===== src/rtl/apb4_pwm_ext.sv =====
// apb4_pwm_ext: APB4-programmable multi-channel PWM with edge/center alignment and shadowed compares
module apb4_pwm_ext #(
  parameter int CH_NUM = 4,
  parameter int CNT_WIDTH = 16,
  parameter int PSCR_WIDTH = 20
) (
  input  logic              pclk,
  input  logic              presetn,
  input  logic [31:0]       paddr,
  input  logic              psel,
  input  logic              penable,
  input  logic              pwrite,
  input  logic [31:0]       pwdata,
  output logic [31:0]       prdata,
  output logic              pready,
  output logic              pslverr,
  output logic [CH_NUM-1:0] pwm_o,
  output logic              irq_o
);
  localparam logic [5:0] CR_END = 6'(16 + CH_NUM);
  logic [5:0] off;
  logic strobe, valid, err, wr, rd, tick, pe, load;
  logic ovie, en, clr_q, mode, dn, dn_n, ovif;
  logic [PSCR_WIDTH-1:0] pscr, pscnt;
  logic [CNT_WIDTH-1:0] cnt, cnt_n, cmp_s, cmp_a, cr_rd;
  logic [CNT_WIDTH-1:0] cr_s [CH_NUM];
  logic [CNT_WIDTH-1:0] cr_a [CH_NUM];
  logic [CH_NUM-1:0] pol, raw;
  logic [31:0] rd_val;
  logic unused;

  assign off = paddr[7:2];
  assign strobe = psel & penable;
  assign valid = (off <= 6'd5) | (off >= 6'd16 & off < CR_END);
  assign err = strobe & (~valid | (pwrite & off == 6'd2));
  assign wr = strobe & pwrite & ~err;
  assign rd = strobe & ~pwrite & ~err;
  assign pready = 1'b1;
  assign pslverr = err;
  assign irq_o = ovif;
  assign tick = en & (pscnt == pscr);
  assign load = clr_q | ~en | pe;
  assign unused = ^{paddr[31:8], paddr[1:0], pwdata};

  // Counter step: CLR wins over a tick; a zero period parks the counter at 0
  always_comb begin
    cnt_n = cnt;
    dn_n = dn;
    pe = 1'b0;
    if (clr_q || (tick && cmp_a == '0)) begin
      cnt_n = '0;
      dn_n = 1'b0;
    end else if (tick && !mode) begin
      pe = cnt >= cmp_a - CNT_WIDTH'(1);
      cnt_n = pe ? '0 : cnt + CNT_WIDTH'(1);
    end else if (tick && !dn) begin
      cnt_n = cnt >= cmp_a ? cmp_a : cnt + CNT_WIDTH'(1);
      dn_n = cnt_n == cmp_a;
    end else if (tick) begin
      pe = cnt <= CNT_WIDTH'(1);
      cnt_n = pe ? '0 : cnt - CNT_WIDTH'(1);
      dn_n = ~pe;
    end
  end

  always_ff @(posedge pclk) begin
    if (!presetn) begin
      {ovie, en, clr_q, mode, dn, ovif} <= '0;
      pscr <= '0;
      pscnt <= '0;
      cnt <= '0;
      cmp_s <= '0;
      cmp_a <= '0;
      pol <= '0;
      pwm_o <= '0;
    end else begin
      clr_q <= wr & off == 6'd0 & pwdata[2];
      if (wr & off == 6'd0) {mode, en, ovie} <= {pwdata[3], pwdata[1:0]};
      if (wr & off == 6'd1) pscr <= pwdata[PSCR_WIDTH-1:0];
      if (wr & off == 6'd3) cmp_s <= pwdata[CNT_WIDTH-1:0];
      if (wr & off == 6'd4) pol <= pwdata[CH_NUM-1:0];
      pscnt <= (~en | clr_q | tick | (wr & off == 6'd1)) ? '0 : pscnt + PSCR_WIDTH'(1);
      cnt <= cnt_n;
      dn <= dn_n;
      if (load) cmp_a <= cmp_s;
      ovif <= (pe & ovie) | (ovif & ~(wr & off == 6'd5 & pwdata[0]));
      pwm_o <= raw ^ pol;
    end
  end

  for (genvar c = 0; c < CH_NUM; c++) begin : g_ch
    always_ff @(posedge pclk) begin
      if (!presetn) begin
        cr_s[c] <= '0;
        cr_a[c] <= '0;
      end else begin
        if (wr && off == 6'(16 + c)) cr_s[c] <= pwdata[CNT_WIDTH-1:0];
        if (load) cr_a[c] <= cr_s[c];
      end
    end
    assign raw[c] = en & (cmp_a != '0) & (cnt >= cr_a[c]);
  end

  always_comb begin
    cr_rd = '0;
    for (int i = 0; i < CH_NUM; i++) if (off == 6'(16 + i)) cr_rd = cr_s[i];
  end

  assign rd_val = off == 6'd0 ? {28'd0, mode, 1'b0, en, ovie}
    : off == 6'd1 ? 32'(pscr)
    : off == 6'd2 ? 32'(cnt)
    : off == 6'd3 ? 32'(cmp_s)
    : off == 6'd4 ? 32'(pol)
    : off == 6'd5 ? {31'd0, ovif}
    : 32'(cr_rd);
  assign prdata = rd ? rd_val : '0;
endmodule

===== config.mk =====
export PLATFORM = ihp-sg13g2
export DESIGN_NAME = apb4_pwm_ext
export DESIGN_NICKNAME = d
export VERILOG_FILES = /design/src/rtl/apb4_pwm_ext.sv
export SDC_FILE = /design/constraint.sdc
export NUM_CORES = 1
export LEC_CHECK = 0
export ABC_AREA = 0
export ABC_CLOCK_PERIOD_IN_PS = 3700
export BUFFER_PORTS_ARGS = -buffer_cell sg13g2_buf_2
export CAP_MARGIN = 10
export CORE_MARGIN = 20
export CORE_UTILIZATION = 45
export CTS_CLUSTER_DIAMETER = 120
export CTS_CLUSTER_SIZE = 5
export DETAILED_ROUTE_END_ITERATION = 10
export GPL_TIMING_DRIVEN = 0
export HOLD_SLACK_MARGIN = 0.08
export PLACE_DENSITY_LB_ADDON = 0.05
export SLEW_MARGIN = 20
export SYNTH_ARGS = -nofsm -noshare
export SYNTH_HDL_FRONTEND = slang
export SYNTH_SLANG_ARGS = --single-unit

===== constraint.sdc =====
create_clock -name pclk -period 3.7 [get_ports pclk]
set_input_delay 0.74 -clock pclk [delete_from_list [all_inputs] [get_ports pclk]]
set_output_delay 0.74 -clock pclk [all_outputs]
set_load 0.01 [all_outputs]

* Word-level counts from Yosys, hierarchy flattened
Memory sizes are Yosys's and may differ from the RTL's. Cells that the tools add are included.
Storage, ports and cells: register bits 102, memories kept 2, output and inout port bits 39, word-level logic and storage cells 152, input bits 69, bits in writable memories 128
Cells by class: order comparisons 10, $add $sub $neg 4, reduce and logical (&&, ||, !) cells 18, equality and inequality tests 11, bitwise logic cells 47, multiplexer cells 47
Memories:
- cr_a | words 4, width 16, read ports 4, clocked after Yosys merged registers in 0, wr ports 4, line 27 | logic [CNT_WIDTH-1:0] cr_a [CH_NUM];
- cr_s | words 4, width 16, read ports 4, clocked after Yosys merged registers in 0, wr ports 4, line 26 | logic [CNT_WIDTH-1:0] cr_s [CH_NUM];
Operators by type and width (number):
- 2-to-1 mux 16 bit | 22
- greater-or-equal comparator 16 bit | 6
- 2-to-1 mux 20 bit | 3
- subtractor 16 x 1 -> 16 bit, second input constant | 2
- == test 6 x 5 -> 1 bit, second input constant | 4
- bitwise AND 1 bit | 23
- 2-to-1 mux 1 bit | 22
- adder 20 x 1 -> 20 bit, second input constant | 1
- == test 20 bit | 1
- adder 16 x 1 -> 16 bit, second input constant | 1
- == test 16 bit | 1
- less-or-equal comparator 16 x 1 -> 1 bit, second input constant | 1
- logical NOT 16 bit | 1
- nonzero test 16 bit | 1
- bitwise OR 1 bit | 15
- == test 6 x 2 -> 1 bit, second input constant | 2
- == test 6 x 3 -> 1 bit, second input constant | 2
- NOT 1 bit | 8
- logical AND 1 bit | 7
- == test 6 x 1 -> 1 bit, second input constant | 1
- greater-or-equal comparator 6 x 5 -> 1 bit, second input constant | 1
- less-or-equal comparator 6 x 3 -> 1 bit, second input constant | 1
- logical NOT 6 bit | 1
- < comparator 6 x 5 -> 1 bit, second input constant | 1
- 7 further kinds | 9

* Depth between registers and ports, before layout
depth in word-level cells 13, depth in mapped cells 16, depth with buffers taken out 10

* Worst setup path before layout
Ideal clock, no wire load.
path kind input port to output port, start input paddr[2], end output prdata[16], data arrival time 1.754 ns, stages 8, path buffers 4, setup slack 1.206 ns, required time 2.960 ns, path through buf_1 > buf_1 > nand2b_1 > nor2_1 > buf_1 > buf_1 > nor2b_1 > and2_1
On the way: cells in the longest elaborated chain, start to end 9, elaborated cells between the ends (all ways) 17, classes of those cells 3 x order compare; 2 x eq/ne; 3 x mux; 8 x bitwise; 1 x reduce/logical
Ends and longest elaborated chain:
- from (decl) | line 9 | input logic [31:0] paddr,
- greater-or-equal comparator 6 x 5 -> 1 bit or < comparator 6 x 5 -> 1 bit (tied branches) | line 34 | assign valid = (off <= 6'd5) | (off >= 6'd16 & off < CR_END);
- bitwise AND 1 bit | line 34
- bitwise OR 1 bit | line 34
- NOT 1 bit | line 35 | assign err = strobe & (~valid | (pwrite & off == 6'd2));
- bitwise OR 1 bit | line 35
- bitwise AND 1 bit | line 35
- NOT 1 bit | line 37 | assign rd = strobe & ~pwrite & ~err;
- bitwise AND 1 bit | line 37
- 2-to-1 mux 20 bit (*) | line 116 | assign prdata = rd ? rd_val : '0;
- to (decl) | line 14 | output logic [31:0] prdata,
Every way passes the cells marked *; elsewhere a longest branch is shown, timed or not.

* Worst setup path after layout
start input paddr[4], end output prdata[12]
On the way: cells in the longest elaborated chain, start to end 12, elaborated cells between the ends (all ways) 32, classes of those cells 3 x order compare; 9 x eq/ne; 11 x mux; 8 x bitwise; 1 x reduce/logical
Ends and longest elaborated chain:
- == test 6 x 5 -> 1 bit | line 106 | for (int i = 0; i < CH_NUM; i++) if (off == 6'(16 + i)) cr_rd = cr_s[i];
- 2-to-1 mux 16 bit (4 in a row) | line 106
- 2-to-1 mux 16 bit | line 114 | : off == 6'd5 ? {31'd0, ovif}
- 2-to-1 mux 16 bit | line 113 | : off == 6'd4 ? 32'(pol)
- 2-to-1 mux 16 bit | line 112 | : off == 6'd3 ? 32'(cmp_s)
- 2-to-1 mux 16 bit | line 111 | : off == 6'd2 ? 32'(cnt)
- 2-to-1 mux 20 bit | line 110 | : off == 6'd1 ? 32'(pscr)
- 2-to-1 mux 20 bit | line 109 | assign rd_val = off == 6'd0 ? {28'd0, mode, 1'b0, en, ovie}
- 2-to-1 mux 20 bit (*) | line 116
Marks and branches as above.

==> run summary <==
RSZ-0062 raised after global routing = false
Static leakage = 1850 nW
Iter 0 DRT Violations = 1286
Post-Route WL = 81780 um
Synth Area per Inst = 15.41 um2
Post-Synthesis Cells = 1785
Max Cap Viol = 0
Setup Total Neg Slack = 0 ns
Synth cell types = 39
Yosys top cell area share = 0.4096
Mapped Area = 27510 um2
Root Driver = buf_8
Worst path slowest cell = buf_1
Final Hold Vio Count = 0
H-tree depth = 3
# Taps = 0
Period utilization = 0.9544
Drt wl/cell = 36.81 um
Overall routing resource usage = 0.1296
Placer Congestion = 0.5022
Delay-heaviest family, CP = buffers and inverters
Crit path cell chain = buf_2, nor3_1, nand2_1, nor2_1, buf_1, buf_1, buf_2, a22oi_1, nand4_1, nor2b_1, buf_2
Actual slew at the worst max-slew pin = 0.6065 ns
Crit path time final = 3.531 ns
Remaining Overflow, GRT = 0
I/O pin total = 108
Crit path launch type = primary input
ANT cells = 0
WP data required = 2.96 ns
Final ANT Viol Nets = 0
Fin Hold WS = 0.3298 ns
Top cells by area, synth = dfrbpq_1 (41%), mux2_1 (11%), and2_1 (5.1%)
Synth area leader = dfrbpq_1
Top FF cell, synth = dfrbpq_1
CTS tree = built
Initial antenna violation count = 0
Core area = 59690 um2
Fin util = 0.5483
Sequential element share of the synthesized area = 0.4096
Clk buf depth = 3
Chip Width = 287.3 um
Finished Layout Cells = 2222
Vias in the first global route = 13858
Via density = 6.517
Synth warn = 1
Starting density of the core = 0.4609
Die H = 287.3 um
Worst path buffer plus inverter count = 5
Most frequent CP cell = buf_2
Element type at the critical path end = output port
Clock Sink Count = 230
Status = finished, final reports clean
Clock Skew = 0.01543 ns
DP Worst Slack = 0.1199 ns
Crit path arrival time = 2.79 ns
Vias = 14481
Share of cells above drive strength 1 = 0.07336
Maximum vdd drop = 4321 uV
Nets = 2291
Pin count of the biggest net entering global routing = 9
First-pass GRT wire length = 116200 um
Flops & latches, synth = 230
Row count = 64
Pins over their fanout limit = 0
Inserted Clock Buffers = 55
Worst-Skew Late Latency = 0.33 ns
Placed Cells = 2165
Worst min-delay path category = flop to flop
Port bufs = 36
DRT Pass-1 Iters = 5
Worst-path clk slew = 0.02 ns
Crit path kind = primary input to output port
Pins Over Slew Limit = 0
Multi-input gate area = 13860 um2
Fill count = 3422
Dpl hpwl = 66340 um
CP peak stage delay = 0.32 ns
Setup violators final = 0
Synth-to-Final Area Change = 18.96%
Achievable Freq = 283.2 MHz
Pwr Density = 199.5 nW/um2
Max-slew headroom = 0.7581
CP Max Fanout = 8
Storage cell area = 11270 um2
# DRC = 0
Setup ws final = 0.1689 ns
Die area = 82520 um2
## per-stage QoR
step                area [um2]  power [W]
global route             32730   0.006652
finish                   32730   0.006528
global placement         29590   0.003549
detailed placement       30340   0.003565
CTS                      32720   0.006521
floorplan                29260   0.003494
## logic make-up (layout without fill, tap and decap cells)
logic type / Yosys count / count (layout) / synth area share
flip-flops: 230 / 230 / 0.4096
AO/OA/AOI/OAI: 315 / 315 / 0.1181
AND/OR/NAND/NOR: 727 / 727 / 0.2339
other: 2 / 243 / 0.0005276
buffers and inverters: 269 / 465 / 0.08620
multiplexers: 171 / 171 / 0.1142
XOR/XNOR: 71 / 71 / 0.03746
## placed cells by master, fill, tap and decap left out, drive strengths merged, types with 10 or more instances in the layout
cell,count
nand3b,10
nand3,34
o21ai,89
xor2,18
nand2b,88
a221oi,36
nand4,31
mux2,169
dfrbpq,230
tiehi,231
nand2,142
tielo,12
a22oi,68
a21oi,103
xnor2,53
and2,154
buf,405
nor2b,46
nor2,131
nor3,40
inv,60
a21o,19
nor4,24
## final timing paths
path                                       startpoint                        to  slack [ns]  cells after the start
worst max-delay path                         paddr[4]                prdata[12]        0.17                     11
worst min-delay path            cmp_s[8]$_SDFFE_PN0P_     cmp_s[8]$_SDFFE_PN0P_        0.33                      2
worst max register to register  cmp_a[2]$_SDFFE_PN0P_  cr_a[0][0]$_SDFFCE_PN0P_        0.47                     16
worst min register to register  cmp_s[8]$_SDFFE_PN0P_     cmp_s[8]$_SDFFE_PN0P_        0.33                      2
## final cells by class
type | count | area share
timing repair buffer | 139 | 0.03293
inverter | 60 | 0.009979
buffer | 209 | 0.06248
clock buffer | 57 | 0.07301
tie | 243 | 0.05389
multi-input combinational | 1284 | 0.4234
sequential | 230 | 0.3443
## flip-flops by register name, indices dropped and copies added (netlist names), 4 cells and up
| register | cells |
|---|---|
| cr_a | 64 |
| cr_s | 64 |
| pscnt | 20 |
| pscr | 20 |
| cmp_a | 16 |
| cmp_s | 16 |
| cnt | 16 |
| pol | 4 |
| pwm_o | 4 |
## power by group
group / switching (W) / total (W) / internal [W]
sequential: 0.000000331 / 0.00337 / 0.00337
combinational: 0.000136 / 0.000175 / 0.0000385
clock: 0.000932 / 0.00298 / 0.00205
total: 0.00107 / 0.00653 / 0.00546
## tightest hold or removal path, cell delays in order, from the launching register on
cell	delay, ns
dfrbpq_1	0.19
nand2b_1	0.05
a21oi_1	0.05
## repair_timing
action,in CTS,in global routing
hold buffers,0,0
setup endpoints to repair,0,3
resized for setup,0,2
setup buffers,0,0
## per-layer routing
layer | GRT usage | routed length, um | vias up
Metal5 | 0.0003786 | 178 | -
Metal4 | 0.01200 | 6460 | 20
Metal3 | 0.2008 | 35360 | 741
Metal2 | 0.3184 | 39780 | 6842
Metal1 | - | - | 6878
## synth_stat cells (all sizes together) (8+ instances only)
master  number
a21o        19
a21oi      103
a221oi      36
a22oi       68
and2       154
and4         8
buf        209
dfrbpq     230
inv         60
mux2       169
nand2      142
nand2b      88
nand3       34
nand3b      10
nand4       31
nor2       131
nor2b       46
nor3        40
nor4        24
o21ai       89
xnor2       53
xor2        18
No activity file was read; power rests on OpenSTA's default activity.
